$ cat config.mk
export PLATFORM = asap7
export DESIGN_NAME = alu_rr_scheduler
export DESIGN_NICKNAME = d
export VERILOG_FILES = /design/src/rtl/alu_sched_pkg.sv /design/src/rtl/alu_rr_scheduler_rr_arbiter.sv /design/src/rtl/alu_rr_scheduler.sv
export SDC_FILE = /design/constraint.sdc
export NUM_CORES = 1
export LEC_CHECK = 0
export BUFFER_PORTS_ARGS = -buffer_cell BUFx2_ASAP7_75t_R
export CORE_AREA = 2 2 9.3 9.5
export CORNER = BC
export CTS_CLUSTER_DIAMETER = 40
export DETAILED_ROUTE_END_ITERATION = 8
export DIE_AREA = 0 0 11.3 11.5
export PLACE_DENSITY = 0.88
export SYNTH_ARGS = -nofsm -noshare
export SYNTH_HDL_FRONTEND = slang
export SYNTH_SLANG_ARGS = --single-unit
export TNS_END_PERCENT = 50
$ cat constraint.sdc
# times in ps, capacitances in fF
create_clock -name clk -period 189 [get_ports clk]
set_input_delay 28.35 -clock clk [delete_from_list [all_inputs] [get_ports clk]]
set_output_delay 28.35 -clock clk [all_outputs]
set_load 5 [all_outputs]
$ cat src/rtl/alu_sched_pkg.sv
// Shared encodings and helpers for the round-robin ALU scheduler.
// Latency: n/a (types, constants and a pure function only).
// Backpressure: n/a.
package alu_sched_pkg;

   // ALU op encodings as seen on req_op / alu_op
   localparam logic [1:0] OP_ADD = 2'b00;
   localparam logic [1:0] OP_SUB = 2'b01;
   localparam logic [1:0] OP_AND = 2'b10;
   localparam logic [1:0] OP_OR  = 2'b11;

   // Scheduler FSM states
   typedef enum logic [1:0] {
      IDLE = 2'd0,
      EXEC = 2'd1,
      RESP = 2'd2
   } state_e;

   // Requester index k positions after ptr, wrapping modulo n (n need not be a power of two)
   function automatic int rr_idx(input int ptr, input int k, input int n);
      return (ptr + k) % n;
   endfunction

endpackage

$ cat src/rtl/alu_rr_scheduler_rr_arbiter.sv
// Round-robin arbiter: grants the first requester strictly after ptr, wrapping.
// Latency: purely combinational, zero cycles.
// Backpressure: en=0 suppresses every grant; no state is held here.
//
// Ports:
//   req      in   NREQ   request vector
//   ptr      in   IDW    index of the most recent winner (lowest priority now)
//   en       in   1      grant enable
//   gnt      out  NREQ   one-hot grant, zero when no grant
//   gnt_idx  out  IDW    encoded grant index (0 when no grant)
//   gnt_vld  out  1      a grant is issued
module rr_arbiter
   import alu_sched_pkg::*;
#(
   parameter int NREQ = 4,
   parameter int IDW  = $clog2(NREQ)
) (
   input  logic [NREQ-1:0] req,
   input  logic [IDW-1:0]  ptr,
   input  logic            en,
   output logic [NREQ-1:0] gnt,
   output logic [IDW-1:0]  gnt_idx,
   output logic            gnt_vld
);

   // Scan in rotated priority order: ptr+1 first, ptr itself last.
   always_comb begin
      gnt     = '0;
      gnt_idx = '0;
      gnt_vld = 1'b0;
      if (en) begin
         for (int k = 1; k <= NREQ; k++) begin
            if (!gnt_vld && req[rr_idx(int'(ptr), k, NREQ)]) begin
               gnt_vld                           = 1'b1;
               gnt[rr_idx(int'(ptr), k, NREQ)]   = 1'b1;
               gnt_idx                           = IDW'(rr_idx(int'(ptr), k, NREQ));
            end
         end
      end
   end

endmodule

$ cat src/rtl/alu_rr_scheduler.sv
// Shares one combinational ALU among NREQ requesters with round-robin arbitration.
// Latency: grant cycle -> ALU cycle -> response valid (1 op per 2 cycles sustained).
// Backpressure: rsp_ready=0 holds the response and blocks new grants; ena=0 blocks grants only.
//
// Ports:
//   clk, rst_n                       clock, asynchronous active-low reset
//   ena                              global grant enable
//   req_valid/req_ready              per-requester handshake (ready is one-hot or zero)
//   req_a/req_b/req_op               packed operands, requester i at [i*DW +: DW] / [i*2 +: 2]
//   alu_a/alu_b/alu_op               registered operands to the ALU, zero outside EXEC
//   alu_res/alu_cout                 ALU result, captured verbatim
//   rsp_valid/rsp_ready              response handshake
//   rsp_id/rsp_res/rsp_cout          response payload
module alu_rr_scheduler
   import alu_sched_pkg::*;
#(
   parameter int NREQ = 4,
   parameter int DW   = 4,
   parameter int IDW  = $clog2(NREQ)
) (
   input  logic              clk,
   input  logic              rst_n,
   input  logic              ena,
   input  logic [NREQ-1:0]   req_valid,
   output logic [NREQ-1:0]   req_ready,
   input  logic [NREQ*DW-1:0] req_a,
   input  logic [NREQ*DW-1:0] req_b,
   input  logic [NREQ*2-1:0] req_op,
   output logic [DW-1:0]     alu_a,
   output logic [DW-1:0]     alu_b,
   output logic [1:0]        alu_op,
   input  logic [DW-1:0]     alu_res,
   input  logic              alu_cout,
   output logic              rsp_valid,
   input  logic              rsp_ready,
   output logic [IDW-1:0]    rsp_id,
   output logic [DW-1:0]     rsp_res,
   output logic              rsp_cout
);

   // Pointer starts at the last requester so requester 0 wins first after reset.
   localparam logic [IDW-1:0] PTR_RST = IDW'(NREQ - 1);

   state_e           state_q, state_d;
   logic [IDW-1:0]   ptr_q, ptr_d;
   logic [IDW-1:0]   op_id_q, op_id_d;
   logic [DW-1:0]    alu_a_q, alu_a_d;
   logic [DW-1:0]    alu_b_q, alu_b_d;
   logic [1:0]       alu_op_q, alu_op_d;
   logic             rsp_valid_q, rsp_valid_d;
   logic [IDW-1:0]   rsp_id_q, rsp_id_d;
   logic [DW-1:0]    rsp_res_q, rsp_res_d;
   logic             rsp_cout_q, rsp_cout_d;

   logic             arb_en;
   logic [NREQ-1:0]  gnt;
   logic [IDW-1:0]   gnt_idx;
   logic             gnt_vld;

   // Accept slots: IDLE, or RESP in the cycle the response leaves.
   assign arb_en = ena && ((state_q == IDLE) || ((state_q == RESP) && rsp_ready));

   rr_arbiter #(
      .NREQ (NREQ),
      .IDW  (IDW)
   ) u_arb (
      .req     (req_valid),
      .ptr     (ptr_q),
      .en      (arb_en),
      .gnt     (gnt),
      .gnt_idx (gnt_idx),
      .gnt_vld (gnt_vld)
   );

   // The grant is combinational, so mask it while reset is held: the state
   // reads IDLE during reset and would otherwise present ready.
   assign req_ready = rst_n ? gnt : '0;

   always_comb begin
      state_d     = state_q;
      ptr_d       = ptr_q;
      op_id_d     = op_id_q;
      alu_a_d     = alu_a_q;
      alu_b_d     = alu_b_q;
      alu_op_d    = alu_op_q;
      rsp_valid_d = rsp_valid_q;
      rsp_id_d    = rsp_id_q;
      rsp_res_d   = rsp_res_q;
      rsp_cout_d  = rsp_cout_q;

      case (state_q)
         IDLE: ;
         EXEC: begin
            rsp_res_d   = alu_res;
            rsp_cout_d  = alu_cout;
            rsp_id_d    = op_id_q;
            rsp_valid_d = 1'b1;
            // Park the ALU inputs at zero once the op has been captured
            alu_a_d     = '0;
            alu_b_d     = '0;
            alu_op_d    = '0;
            state_d     = RESP;
         end
         RESP: begin
            if (rsp_ready) begin
               rsp_valid_d = 1'b0;
               state_d     = IDLE;
            end
         end
         default: state_d = IDLE;
      endcase

      // A grant only arises in an accept slot; it overrides the IDLE/RESP exit.
      if (gnt_vld) begin
         alu_a_d  = req_a[gnt_idx*DW +: DW];
         alu_b_d  = req_b[gnt_idx*DW +: DW];
         alu_op_d = req_op[gnt_idx*2 +: 2];
         op_id_d  = gnt_idx;
         ptr_d    = gnt_idx;
         state_d  = EXEC;
      end
   end

   always_ff @(posedge clk or negedge rst_n) begin
      if (!rst_n) begin
         state_q     <= IDLE;
         ptr_q       <= PTR_RST;
         op_id_q     <= '0;
         alu_a_q     <= '0;
         alu_b_q     <= '0;
         alu_op_q    <= '0;
         rsp_valid_q <= 1'b0;
         rsp_id_q    <= '0;
         rsp_res_q   <= '0;
         rsp_cout_q  <= 1'b0;
      end else begin
         state_q     <= state_d;
         ptr_q       <= ptr_d;
         op_id_q     <= op_id_d;
         alu_a_q     <= alu_a_d;
         alu_b_q     <= alu_b_d;
         alu_op_q    <= alu_op_d;
         rsp_valid_q <= rsp_valid_d;
         rsp_id_q    <= rsp_id_d;
         rsp_res_q   <= rsp_res_d;
         rsp_cout_q  <= rsp_cout_d;
      end
   end

   assign alu_a     = alu_a_q;
   assign alu_b     = alu_b_q;
   assign alu_op    = alu_op_q;
   assign rsp_valid = rsp_valid_q;
   assign rsp_id    = rsp_id_q;
   assign rsp_res   = rsp_res_q;
   assign rsp_cout  = rsp_cout_q;

endmodule

=== Word level (Yosys, flattened, before mapping) ===
Cells that the tools add are included.
Widths: inputs -> output; s select.

* Output and inout port bits: 22
* Logic and storage cells: 111
* Flip-flop bits (word level): 24
* Input bits: 53

* Shift operators: 3
* Multiplexer cells: 52
* Eq/ne operators: 5
* Order comparisons: 8
* Bitwise gates (word level): 7
* Reductions and logical operators: 22
* Add/sub/neg operators: 4

{| class="wikitable"
|+ Operators with widths
! cell !! number
|-
| $mux 4 || 12
|-
| $shiftx 16x5->4 || 2
|-
| $mux 1 || 21
|-
| $mux 2 || 9
|-
| $lt 3x4->1 const B || 4
|-
| $ge 3x1->1 const B || 4
|-
| $or 4x4->4 || 3
|-
| $logic_and 1x1->1 || 9
|-
| $bmux 1 s2 || 4
|-
| $demux 1 s2 || 4
|-
| $reduce_or 2->1 || 4
|-
| $shiftx 8x4->2 || 1
|-
| $pmux 2 s3 || 1
|-
| $add 2x1->2 const B || 2
|-
| $add 2x2->2 const B || 2
|-
| $and 1x1->1 const A || 4
|-
| $ne 2x2->1 const B || 2
|-
| $reduce_and 2->1 || 2
|-
| $reduce_bool 2->1 || 2
|-
| $logic_not 1->1 || 3
|-
| $ne 3x3->1 const B || 1
|-
| $eq 2x1->1 const B || 1
|-
| $eq 2x2->1 const B || 1
|-
| $logic_not 2->1 || 1
|-
| 2 further kinds || 2
|}

=== Longest topological paths before layout ===
Gate-level depths: netlist of run 1.

* Word-level depth: 22
* Depth in mapped cells: 8

=== Cells and area by module ===
Synthesis of run 1 repeated with hierarchy kept, for this count alone.

* Cell total of the unflattened synthesis: 191
* Area, all modules: 26.215 um2

{| class="wikitable"
|+ Modules (own cells, without submodules)
! module !! area an instance (um2) !! cells an instance !! instances
|-
| alu_rr_scheduler || 22.278 || 151 || 1
|-
| rr_arbiter || 3.937 || 40 || 1
|}

=== Worst setup path before layout of run 1 ===
No wires, ideal clock.

* Path type: register to register
* Start: register ptr_q[0]
* End: register alu_b_q[1], in the netlist alu_b[1]
* Cell stages (with the launch flop): 9
* Arrival: 203.9 ps
* Setup slack: -20.9 ps
* Data required time: 183.1 ps
* Setup time: 5.9 ps
* Buffers on the path: 2
* Cells stage by stage: DFFASRHQNx1 > BUFx6f > NAND2x2 > OA211x2 > OA21x2 > BUFx6f > OR4x1 > OA211x2 > OA211x2

* Word-level cells in the longest chain between the ends: 20

{| class="wikitable"
|+ RTL lines
! element !! line !! source
|-
| start, declared || alu_rr_scheduler.sv:45 || <nowiki>logic [IDW-1:0] ptr_q, ptr_d;</nowiki>
|-
| start signal, assigned || alu_rr_scheduler.sv:138 || <nowiki>ptr_q <= ptr_d;</nowiki>
|-
| $add 2x1->2 || alu_sched_pkg.sv:21 || <nowiki>return (ptr + k) % n;</nowiki>
|-
| $bmux 1 s2 || alu_rr_scheduler_rr_arbiter.sv:33 || <nowiki>if (!gnt_vld && req[rr_idx(int'(ptr), k, NREQ)]) begin</nowiki>
|-
| $mux 1 (implied by the code) (2 in a row) || alu_rr_scheduler_rr_arbiter.sv:33 ||
|-
| $mux 1 || alu_rr_scheduler_rr_arbiter.sv:33 ||
|-
| $mux 1 || alu_rr_scheduler_rr_arbiter.sv:31 || <nowiki>if (en) begin</nowiki>
|-
| $logic_not 1->1 || alu_rr_scheduler_rr_arbiter.sv:33 ||
|-
| $logic_and 1x1->1 || alu_rr_scheduler_rr_arbiter.sv:33 ||
|-
| $mux 1 || alu_rr_scheduler_rr_arbiter.sv:33 ||
|-
| [... 3 more ...] || - ||
|-
| $mux 1 || alu_rr_scheduler_rr_arbiter.sv:33 ||
|-
| $mux 1 || alu_rr_scheduler_rr_arbiter.sv:31 ||
|-
| $logic_not 1->1 || alu_rr_scheduler_rr_arbiter.sv:33 ||
|-
| $logic_and 1x1->1 || alu_rr_scheduler_rr_arbiter.sv:33 ||
|-
| $mux 2 || alu_rr_scheduler_rr_arbiter.sv:33 ||
|-
| $mux 2 || alu_rr_scheduler_rr_arbiter.sv:31 ||
|-
| $shiftx 16x5->4 || alu_rr_scheduler.sv:116 || <nowiki>alu_b_d = req_b[gnt_idx*DW +: DW];</nowiki>
|-
| $mux 4 || alu_rr_scheduler.sv:114 || <nowiki>if (gnt_vld) begin</nowiki>
|-
| end signal, assigned || alu_rr_scheduler.sv:141 || <nowiki>alu_b_q <= alu_b_d;</nowiki>
|-
| end, declared || alu_rr_scheduler.sv:48 || <nowiki>logic [DW-1:0] alu_b_q, alu_b_d;</nowiki>
|}

Several ways; a longest one is shown, not always the timed one. The select of a mux whose other input is x is not followed.
A chain may end at the register's enable or synchronous reset.

=== Worst setup path after layout of run 1 ===
* Start: register ptr_q[0]
* End: register alu_a_q[1], in the netlist alu_a[1]

* Word-level cells in the longest chain between the ends: 20

{| class="wikitable"
|+ RTL lines
! element !! line !! source
|-
| $add 2x1->2 || alu_sched_pkg.sv:21 ||
|-
| $bmux 1 s2 || alu_rr_scheduler_rr_arbiter.sv:33 ||
|-
| $mux 1 (implied by the code) (2 in a row) || alu_rr_scheduler_rr_arbiter.sv:33 ||
|-
| $mux 1 || alu_rr_scheduler_rr_arbiter.sv:33 ||
|-
| $mux 1 || alu_rr_scheduler_rr_arbiter.sv:31 ||
|-
| $logic_not 1->1 || alu_rr_scheduler_rr_arbiter.sv:33 ||
|-
| $logic_and 1x1->1 || alu_rr_scheduler_rr_arbiter.sv:33 ||
|-
| $mux 1 || alu_rr_scheduler_rr_arbiter.sv:33 ||
|-
| [... 3 more ...] || - ||
|-
| $mux 1 || alu_rr_scheduler_rr_arbiter.sv:33 ||
|-
| $mux 1 || alu_rr_scheduler_rr_arbiter.sv:31 ||
|-
| $logic_not 1->1 || alu_rr_scheduler_rr_arbiter.sv:33 ||
|-
| $logic_and 1x1->1 || alu_rr_scheduler_rr_arbiter.sv:33 ||
|-
| $mux 2 || alu_rr_scheduler_rr_arbiter.sv:33 ||
|-
| $mux 2 || alu_rr_scheduler_rr_arbiter.sv:31 ||
|-
| $shiftx 16x5->4 || alu_rr_scheduler.sv:115 || <nowiki>alu_a_d = req_a[gnt_idx*DW +: DW];</nowiki>
|-
| $mux 4 || alu_rr_scheduler.sv:114 ||
|-
| end signal, assigned || alu_rr_scheduler.sv:140 || <nowiki>alu_a_q <= alu_a_d;</nowiki>
|-
| end, declared || alu_rr_scheduler.sv:47 || <nowiki>logic [DW-1:0] alu_a_q, alu_a_d;</nowiki>
|}

Several ways; a longest one is shown, not always the timed one. The select of a mux whose other input is x is not followed.

==> results of run 1 <==
==> through the flow <==
step | TNS (ps) | area (um^2) | worst slack, ps
5_1_grt | -443 | 32.8 | -33.9
3_3_place_gp | -265 | 31.7 | -26.6
2_1_floorplan | -195 | 24.0 | -20.9
4_1_cts | -366 | 32.6 | -28.8
3_5_place_dp | -281 | 31.7 | -28.6
6_report | -374 | 32.8 | -29.5
==> where the power goes <==
group          internal (mW)  total [mW]  switching, mW
logic                  0.359       0.752          0.393
clock network         0.0219      0.0769         0.0550
registers              0.314       0.386         0.0719
==> final cells by class <==
class / instances / area, um^2
Inverter: 25 / 1.12
Timing Repair Buffer: 102 / 8.31
Multi-Input combinational cell: 107 / 11.4
Fill cell: 299 / 20.0
Tap cell: 54 / 1.57
Tie cell: 24 / 1.05
Clock buffer: 3 / 0.219
Sequential cell: 24 / 9.10
==> layer usage <==
metal / up-vias / track usage (%) / wire length, um
M5: 0 / 4.09 / 65
M6: 0 / 0 / 0
M3: 174 / 10.8 / 293
M7: - / 0 / 0
M4: 45 / 2.70 / 91
M2: 1123 / 11.9 / 211
M1: 821 / - / -
==> state kept, by name, summed over array words and instances (netlist names) <==
name and count:
alu_op 2, alu_b 4, op_id_q 2, ptr_q 2, state_q 2, rsp_cout 1
rsp_id 2, rsp_valid 1, alu_a 4, rsp_res 4
==> placed cells by master, fill, tap and decap left out, drive strengths merged, types with 2 or more instances in the layout <==
cell type / instances
AND2: 2
AND4: 4
AO21: 12
AO22: 2
BUF: 105
DFFASRHQN: 24
INV: 25
NAND2: 5
NOR2: 10
OA21: 7
OA211: 21
OAI21: 13
OAI22: 3
OR3: 3
OR4: 20
TIEHI: 24
==> worst max path at each step <==
| stage | slack, ps | cells past startpoint | end | from |
|---|---|---|---|---|
| after floorplan | -21 | 8 | alu_b[1] | ptr_q[0] |
| after global placement | -27 | 6 | alu_a[3] | ptr_q[0] |
| after detailed placement | -29 | 6 | alu_a[3] | ptr_q[0] |
| after CTS | -29 | 8 | alu_a[1] | ptr_q[0] |
| after global routing | -34 | 8 | alu_a[1] | ptr_q[0] |
| final | -30 | 8 | alu_a[1] | ptr_q[0] |
==> critical path, delay by kind of cell, from the launching register on <==
family | cells | cell delay, ps
buffers and inverters | 2 | 34
AO/OA/AOI/OAI | 4 | 102
flip-flops | 1 | 52
AND/OR/NAND/NOR | 2 | 28
==> repair_timing <==
| action | CTS | global route |
|---|---|---|
| setup endpoints to repair | 14 | 14 |
| resized for setup | 8 | 0 |
| setup buffers | 4 | 1 |
| cloned | 1 | 1 |
| pin swaps | 32 | 10 |
==> logic make-up after synthesis <==
logic type	after synthesis	share of synthesized area (%)
AOI/OAI and AO/OA	61	30.2
and+or+nand+nor	45	18.9
buffers and inverters	41	11.1
DFF	24	39.6
other	1	0.190
==> summary.txt, run 1 <==
Setup path
  – CP arrival: 252 ps
  – R2r startpoint: ptr_q[0]
  – Req. time, crit path: 222 ps
  – Reg2Reg Setup Slack: -30 ps
  – Worst-path cell chain: BUFx6f -> NAND2x2 -> OA211x2 -> OA21x2 -> BUFx6f -> OR4x1 -> OA211x2 -> OA211x2
  – Reg2Reg Depth: 8
  – Critical path endpoint category: flip-flop
  – Most common cell on crit path: OA211x2
  – Critical path class: flip-flop to flip-flop
  – Maximum fanout along the worst path: 7
  – Max incr delay on CP: 52 ps
  – CP max stage cell: DFFASRHQNx1
  – Reg2reg end: alu_a[1]
  – Setup crit start kind: flip-flop

Finish
  – Layout cell share with drive strength beyond 1: 49.1%
  – Final net count: 340
  – N_diodes: 0
  – Post-Layout Cell Count: 339
  – Area grow syn2layout: 42.7%
  – Final core utilization: 62.1%

CTS
  – CTS hold repair buffers: 0
  – CTS Root Cell: BUFx2
  – CTS tree: done
  – TritonCTS Buffers: 3
  – Clk buf depth: 2
  – Reg clk slew, reported paths: 29 ps
  – Clk Latency, worst-skew pair: 34 ps
  – Clk sinks: 24
  – # H-tree levels: 1

Logic synthesis
  – Yosys top cell area share: 39.6%
  – Synth cell count leaders: DFFASRHQNx1, INVx1, OA211x2
  – Async set-or-reset flop fraction in the synthesized netlist: 100%
  – Mapped cell area: 23.0 um^2
  – Top_reg_cell synth: DFFASRHQNx1
  – Distinct cells, synth: 25
  – Cell accounting for the most synthesized area: DFFASRHQNx1
  – Mapped Avg Cell Area: 0.134 um^2
  – #FFs+latches synth: 24
  – Sequential fraction of the synthesis area: 39.6%
  – Area contributors post-synth: DFFASRHQNx1, OA211x2, OR4x1
  – Yosys warning total: 1
  – Cells after Synth: 172

Power
  – Max VDD drop: 8080 uV
  – Lkg Pwr: 16.0 nW
  – Power Total: 1.22 mW
  – Pwr/cell area: 37100 nW/um^2

Timing
  – Tightest Pin Transition: 55.0 ps
  – Clk_skew: 1.73 ps
  – Max Slew Vio Count: 0
  – Fmax achieved: 4580 MHz
  – Setup violation total in the final timing report: 14
  – Hold Fails Final Rpt: 0
  – Final period util: 116%
  – RSZ-0062 raised after global routing: true
  – Slew Limit Headroom: 82.8%
  – Fin Hold WS: 2.43 ps
  – Post-layout min period: 219 ps
  – Final WS setup: -29.5 ps

Die
  – Row cnt: 27
  – Core area: 52.8 um^2
  – Die H: 11.5 um
  – Chip width: 11.3 um
  – Num ports: 75
  – Starting Density: 43.5%
  – Die area: 130 um^2

Place
  – Buffers on Ports: 74
  – Post-detail-place hpwl: 529 um
  – Gpl congestion: 0.527
  – Cell total after placement: 329

Outcome
  – Status: finished, violations left
  – Failing checks: setup timing

GRT
  – Global-route wire length before repair: 1000 um
  – Vias in the first global route: 2010
  – Gr ovfl total: 0
  – Pin count of the biggest net entering global routing: 26
  – Gr usage total: 5.97%

Routing
  – DRT antenna net count: 0
  – Routed wire length: 662 um
  – 1st-iter DRT viols: 76
  – Initial DRT Pass Iterations: 4
  – Vias: 2163
  – DR DRC count: 0
  – Via-to-Cell Ratio: 6.38
  – DR WL/cell: 1.95 um

Flow run
  – Maxcap violations: 0

Hold path
  – Worst min path class: input port to flip-flop
  – Min-Delay Path Depth: 2
  – Min-Delay Endpoint: rsp_res[1]
  – Hold wc startpoint: alu_res[1]
(Power assumes the default switching activity.)
==> run 2: changes to the inputs <==
--- a/config.mk
+++ b/config.mk
@@ -5,13 +5,14 @@
 export SDC_FILE = /design/constraint.sdc
 export NUM_CORES = 1
 export LEC_CHECK = 0
+export ABC_AREA = 1
 export BUFFER_PORTS_ARGS = -buffer_cell BUFx2_ASAP7_75t_R
-export CORE_AREA = 2 2 9.3 9.5
+export CORE_AREA = 2 2 10.6 10.8
 export CORNER = BC
-export CTS_CLUSTER_DIAMETER = 40
 export DETAILED_ROUTE_END_ITERATION = 8
-export DIE_AREA = 0 0 11.3 11.5
-export PLACE_DENSITY = 0.88
+export DIE_AREA = 0 0 12.6 12.8
+export HOLD_SLACK_MARGIN = 15.0
+export PLACE_DENSITY = 0.84
 export SYNTH_ARGS = -nofsm -noshare
 export SYNTH_HDL_FRONTEND = slang
 export SYNTH_SLANG_ARGS = --single-unit
==> summary.txt, run 2 <==
Die
  – Core area: 73.7 um^2
  – Row cnt: 32
  – Die area: 161 um^2
  – Die H: 12.8 um
  – Num ports: 75
  – Starting Density: 43.5%
  – Chip width: 12.6 um

Routing
  – Vias: 3047
  – DR WL/cell: 1.78 um
  – Via-to-Cell Ratio: 5.79
  – DR DRC count: 0
  – Initial DRT Pass Iterations: 4
  – Routed wire length: 934 um
  – 1st-iter DRT viols: 26
  – DRT antenna net count: 0

Finish
  – N_diodes: 0
  – Final core utilization: 68.1%
  – Post-Layout Inst Area: 50.2 um^2
  – Area grow syn2layout: 56.7%
  – Commonest non-fill, non-tap cell in the layout: BUFx2
  – Layout cell share with drive strength beyond 1: 47.8%
  – Final net count: 516
  – Post-Layout Cell Count: 526
  – Fill count: 319
  – Multi-input gate area: 19.9 um^2
  – Storage cell area: 9.10 um^2
  – Most frequent cells in the layout: BUFx2, BUFx3, OAI21x1

Setup path
  – Maximum fanout along the worst path: 7
  – CP arrival: 254 ps
  – Req. time, crit path: 161 ps
  – Setup crit start kind: flip-flop
  – Critical path endpoint category: output port
  – Reg2Reg Depth: 16
  – Critical path class: flip-flop to output port

Place
  – Area after DPL: 43.3 um^2
  – Cell total after placement: 456
  – Buffers on Ports: 74
  – Gpl congestion: 0.566
  – Post-detail-place hpwl: 688 um

Logic synthesis
  – #FFs+latches synth: 24
  – Sequential fraction of the synthesis area: 28.4%
  – Distinct cells, synth: 26
  – Mapped cell area: 32.1 um^2
  – Cell accounting for the most synthesized area: DFFASRHQNx1
  – Synth cell count leaders: OAI21x1, INVx1, NOR2x1
  – Top_reg_cell synth: DFFASRHQNx1
  – Yosys top cell area share: 28.4%
  – Async set-or-reset flop fraction in the synthesized netlist: 100%
  – Yosys warning total: 1
  – Area contributors post-synth: DFFASRHQNx1, OAI21x1, NOR2x1
  – Mapped Avg Cell Area: 0.121 um^2
  – Most numerous cell in the Yosys netlist: OAI21x1
  – Cells after Synth: 264

Hold path
  – Min-Delay Path Depth: 5
  – Worst min path class: input port to flip-flop

GRT
  – Gr usage total: 7.01%
  – Pin count of the biggest net entering global routing: 25
  – Gr ovfl total: 0
  – Vias in the first global route: 2924
  – Global-route wire length before repair: 1480 um

Timing
  – Tightest Pin Transition: 61.9 ps
  – Slew Limit Headroom: 80.7%
  – Fmax achieved: 3540 MHz
  – Post-layout min period: 282 ps
  – Fin Hold WS: 17.0 ps
  – Hold Fails Final Rpt: 0
  – RSZ-0062 raised after global routing: true
  – Clk_skew: 4.04 ps
  – Setup violation total in the final timing report: 19
  – Final WS setup: -93.1 ps
  – Max Slew Vio Count: 0
  – Final period util: 149%

CTS
  – CTS Root Cell: BUFx2
  – CTS tree: done
  – # H-tree levels: 1
  – Reg clk slew, reported paths: 34 ps
  – Clk buf depth: 2
  – Clk Latency, worst-skew pair: 37 ps
  – TritonCTS Buffers: 3
  – Clk sinks: 24

Power
  – Lkg Pwr: 27.8 nW
  – Max VDD drop: 13700 uV
  – Power Total: 2.64 mW
  – Pwr/cell area: 52600 nW/um^2

Outcome
  – Status: finished, violations left
  – Failing checks: setup timing

Flow run
  – Maxcap violations: 0
-- run 2: changes by cell type after synthesis, moves of 11 or more --
| cell | change |
|---|---|
| NOR2x1 | +20 |
| NAND2x1 | +25 |
| OA211x2 | -18 |
| NOR3x1 | +12 |
| OAI21x1 | +35 |
| INVx1 | +22 |
| OR4x1 | -20 |
| AND3x1 | +11 |
-- run 2: cell type report --
class                      count  area share, %
clock buffer                   3          0.435
clock inverter                 1          0.145
inverter                      49           4.50
multi-input combinational    177           39.7
sequential                    24           18.1
tap                           64           3.72
tie                           24           2.09
timing repair buffer         184           31.3
-- run 2: what timing repair did --
action                                  in CTS  in global routing
gates resized for setup                     32                  7
endpoints found under the setup margin      19                 19
hold buffers                                40                  2
pin swaps                                   15                 25
setup buffers                               11                  9
endpoints found under the hold margin       39                  2
cloned                                       4                  0
-- run 2: critical path: stages, from the launching register on --
cell and delay (ps):
DFFASRHQNx1 54, BUFx6f 21, INVx2 7, NAND2x1 9, NOR2x1 10, NOR2x1 12
NAND2x2 12, INVx1 11, NAND2x2 12, NOR2x1 11, AO21x1 18, OA211x2 23
BUFx6f 15
-- run 2: routing by layer --
metal	up-vias	wire length, um	global-route usage [%]
M7	-	0	0
M6	0	0	0
M5	0	55	2.92
M4	47	92	1.57
M3	218	488	15.4
M2	1572	298	13.9
M1	1210	-	-
-- run 2: report_power, final --
part	switching, mW	total [mW]	leakage [nW]	internal (mW)
Sequential	0.0493	0.361	2.71	0.311
Clock	0.0623	0.0873	0.179	0.0250
Combinational	1.20	2.19	24.9	0.994
-- run 2: cells by family (layout without fill, tap and decap cells) --
logic type                Yosys count  after routing  share of synthesized area, %
and+or+nand+nor                    96             96                          31.3
other                               1             24                         0.136
DFF                                24             24                          28.4
xor gates and xnor gates            2              2                          1.05
buffers and inverters              62            237                          11.4
AOI/OAI and AO/OA                  79             79                          27.7
-- run 2: path summary, 6_finish.rpt --
kind / startpoint / slack [ps] / end
setup / recovery: ptr_q[0] / -93 / req_ready[1]
hold / removal: req_b[12] / 17 / alu_b[0]
setup reg to reg: ptr_q[0] / -87 / alu_b[0]
hold reg to reg: op_id_q[1] / 40 / op_id_q[1]
max in group asynchronous: rst_n / 139 / ptr_q[0]
min in group asynchronous: rst_n / 20 / alu_op[1]
-- run 2: per-stage QoR --
| step | TNS (ps) | setup slack [ps] |
|---|---|---|
| 2_1_floorplan | -1134 | -71.1 |
| 3_3_place_gp | -880 | -57.8 |
| 3_5_place_dp | -974 | -62.2 |
| 4_1_cts | -1437 | -91.6 |
| 5_1_grt | -1655 | -102 |
| 6_report | -1486 | -93.1 |
==> run 3: changes to the inputs <==
--- a/config.mk
+++ b/config.mk
@@ -5,14 +5,14 @@
 export SDC_FILE = /design/constraint.sdc
 export NUM_CORES = 1
 export LEC_CHECK = 0
-export ABC_AREA = 1
+export ABC_AREA = 0
 export BUFFER_PORTS_ARGS = -buffer_cell BUFx2_ASAP7_75t_R
-export CORE_AREA = 2 2 10.6 10.8
+export CORE_AREA = 2 2 9.3 9.5
 export CORNER = BC
 export DETAILED_ROUTE_END_ITERATION = 8
-export DIE_AREA = 0 0 12.6 12.8
+export DIE_AREA = 0 0 11.3 11.5
 export HOLD_SLACK_MARGIN = 15.0
-export PLACE_DENSITY = 0.84
+export PLACE_DENSITY = 0.88
 export SYNTH_ARGS = -nofsm -noshare
 export SYNTH_HDL_FRONTEND = slang
 export SYNTH_SLANG_ARGS = --single-unit
==> summary.txt, run 3 (same netlist as run 1, synthesis figures left out) <==
Timing
  – Final WS setup: -29.5 ps
  – Total negative setup slack: -380 ps
  – Fmax achieved: 4580 MHz
  – Final period util: 116%
  – Max Slew Vio Count: 0
  – Hold Fails Final Rpt: 0
  – Post-layout min period: 219 ps
  – Slew Limit Headroom: 82.3%
  – Tightest Pin Transition: 56.7 ps
  – Setup violation total in the final timing report: 14
  – Clk_skew: 1.60 ps
  – RSZ-0062 raised after global routing: true

Setup path
  – Worst-path cell chain: BUFx6f -> NAND2x2 -> OA211x2 -> OA21x2 -> BUFx6f -> OR4x1 -> OA211x2 -> OA211x2
  – Req. time, crit path: 223 ps
  – Critical path class: flip-flop to flip-flop
  – CP arrival: 253 ps
  – Max incr delay on CP: 52 ps
  – Reg2Reg Setup Slack: -30 ps
  – CP max stage cell: DFFASRHQNx1
  – R2r startpoint: ptr_q[0]
  – Most common cell on crit path: OA211x2
  – Reg2Reg Depth: 8
  – Crit-path leading delay family: compound AO/OA/AOI/OAI gates
  – CP bufs+invs: 2
  – Maximum fanout along the worst path: 7
  – Critical path endpoint category: flip-flop
  – Setup crit start kind: flip-flop
  – Reg2reg end: alu_a[1]

Outcome
  – Status: finished, violations left
  – Failing checks: setup timing

Die
  – Die H: 11.5 um
  – Die area: 130 um^2
  – Row cnt: 27
  – Starting Density: 43.5%
  – Core area: 52.8 um^2
  – Num ports: 75
  – Chip width: 11.3 um

Flow run
  – Maxcap violations: 0

GRT
  – Pin count of the biggest net entering global routing: 26
  – Vias in the first global route: 2125
  – Global-route wire length before repair: 1060 um
  – Gr usage total: 6.26%
  – Gr ovfl total: 0

Finish
  – Area grow syn2layout: 48.8%
  – Fill count: 281
  – Final net count: 360
  – N_diodes: 0
  – Most frequent cells in the layout: BUFx2, DFFASRHQNx1, TIEHIx1, BUFx3, INVx1
  – Layout cell share with drive strength beyond 1: 52.8%
  – Final core utilization: 64.8%
  – Commonest non-fill, non-tap cell in the layout: BUFx2

CTS
  – CTS Root Cell: BUFx2
  – Clk sinks: 24
  – Clk Latency, worst-skew pair: 35 ps
  – Reg clk slew, reported paths: 30 ps
  – Clk buf depth: 2
  – CTS tree: done
  – TritonCTS Buffers: 3
  – # H-tree levels: 1

Hold path
  – Min-Delay Path Depth: 3
  – Hold wc startpoint: req_a[2]
  – Min-Delay Endpoint: alu_a[2]
  – Worst min path class: input port to flip-flop

Power
  – Max VDD drop: 7810 uV
  – Lkg Pwr: 16.8 nW
  – Pwr/cell area: 35600 nW/um^2
  – Power Total: 1.22 mW

Routing
  – Routed wire length: 682 um
  – DR WL/cell: 1.90 um
  – Initial DRT Pass Iterations: 3
  – DR DRC count: 0
  – Vias: 2244
  – Via-to-Cell Ratio: 6.25
  – 1st-iter DRT viols: 69
  – DRT antenna net count: 0

Place
  – Buffers on Ports: 74
  – Gpl congestion: 0.527
  – Post-detail-place hpwl: 529 um
## run 3: cell count changes in the layout (fill, tap and decap cells not counted), moves of 20 or more
cell     previous run  this run
OAI21x1            47        12
BUFx2             115        95
NAND2x1            25         4
INVx1              43        23
OR4x1               0        20
BUFx3              49        24
## run 3: cell type report
cell class,instances,area [um^2],area share (%)
clock buffer,3,0.219,0.640
inverter,25,1.12,3.28
multi-input combinational,106,11.3,33.0
sequential,24,9.10,26.6
tap,54,1.57,4.61
tie,24,1.05,3.07
timing repair buffer,123,9.83,28.8
## run 3: worst max path at each step
| stage | startpoint | endpoint | slack [ps] | depth (start not counted) |
|---|---|---|---|---|
| 6_report | ptr_q[0] | alu_a[1] | -30 | 8 |
| 5_1_grt | ptr_q[0] | alu_a[1] | -34 | 8 |
| 4_1_cts | ptr_q[0] | alu_a[1] | -29 | 8 |
| 3_5_place_dp | ptr_q[0] | alu_a[3] | -29 | 6 |
| 3_3_place_gp | ptr_q[0] | alu_a[3] | -27 | 6 |
| 2_1_floorplan | ptr_q[0] | alu_b[1] | -21 | 8 |
## run 3: metal layers
metal	share of wire, %	vias to the layer above	GRT usage (%)	wire length, um
M2	32	1177	12.4	218
M3	45	165	11.6	309
M1	-	859	-	-
M7	0	-	0	0
M4	13	41	2.88	89
M6	0	0	0	0
M5	9.4	2	4.06	64
## run 3: worst reg2reg max path: stages, from the launching register on
cell         delay, ps
DFFASRHQNx1         52
BUFx6f              18
NAND2x2              7
OA211x2             27
OA21x2              22
BUFx6f              16
OR4x1               23
OA211x2             26
OA211x2             27
## run 3: per-stage QoR
step                setup slack (ps)  instances  instance area (um^2)  hold WS (ps)
floorplan                      -20.9        195                  24.0          2.56
finish                         -29.5        359                  34.2          20.3
global route                   -34.2        359                  34.2          18.3
global placement               -26.6        329                  31.7          40.0
detailed placement             -28.6        329                  31.7          40.2
CTS                            -28.8        358                  34.1          15.7
## run 3: what timing repair did
action / CTS / global route
endpoints found under the hold margin: 39 / 1
endpoints found under the setup margin: 14 / 14
pin swaps: 32 / 9
gates cloned: 1 / 0
setup buffers: 4 / 0
resized for setup: 8 / 0
hold buffers: 21 / 1
## run 3: where the power goes
| group | switching, mW | internal, mW | total (mW) |
|---|---|---|---|
| combinational | 0.391 | 0.360 | 0.751 |
| clock | 0.0566 | 0.0219 | 0.0785 |
| sequential | 0.0721 | 0.314 | 0.386 |
| total | 0.520 | 0.696 | 1.22 |
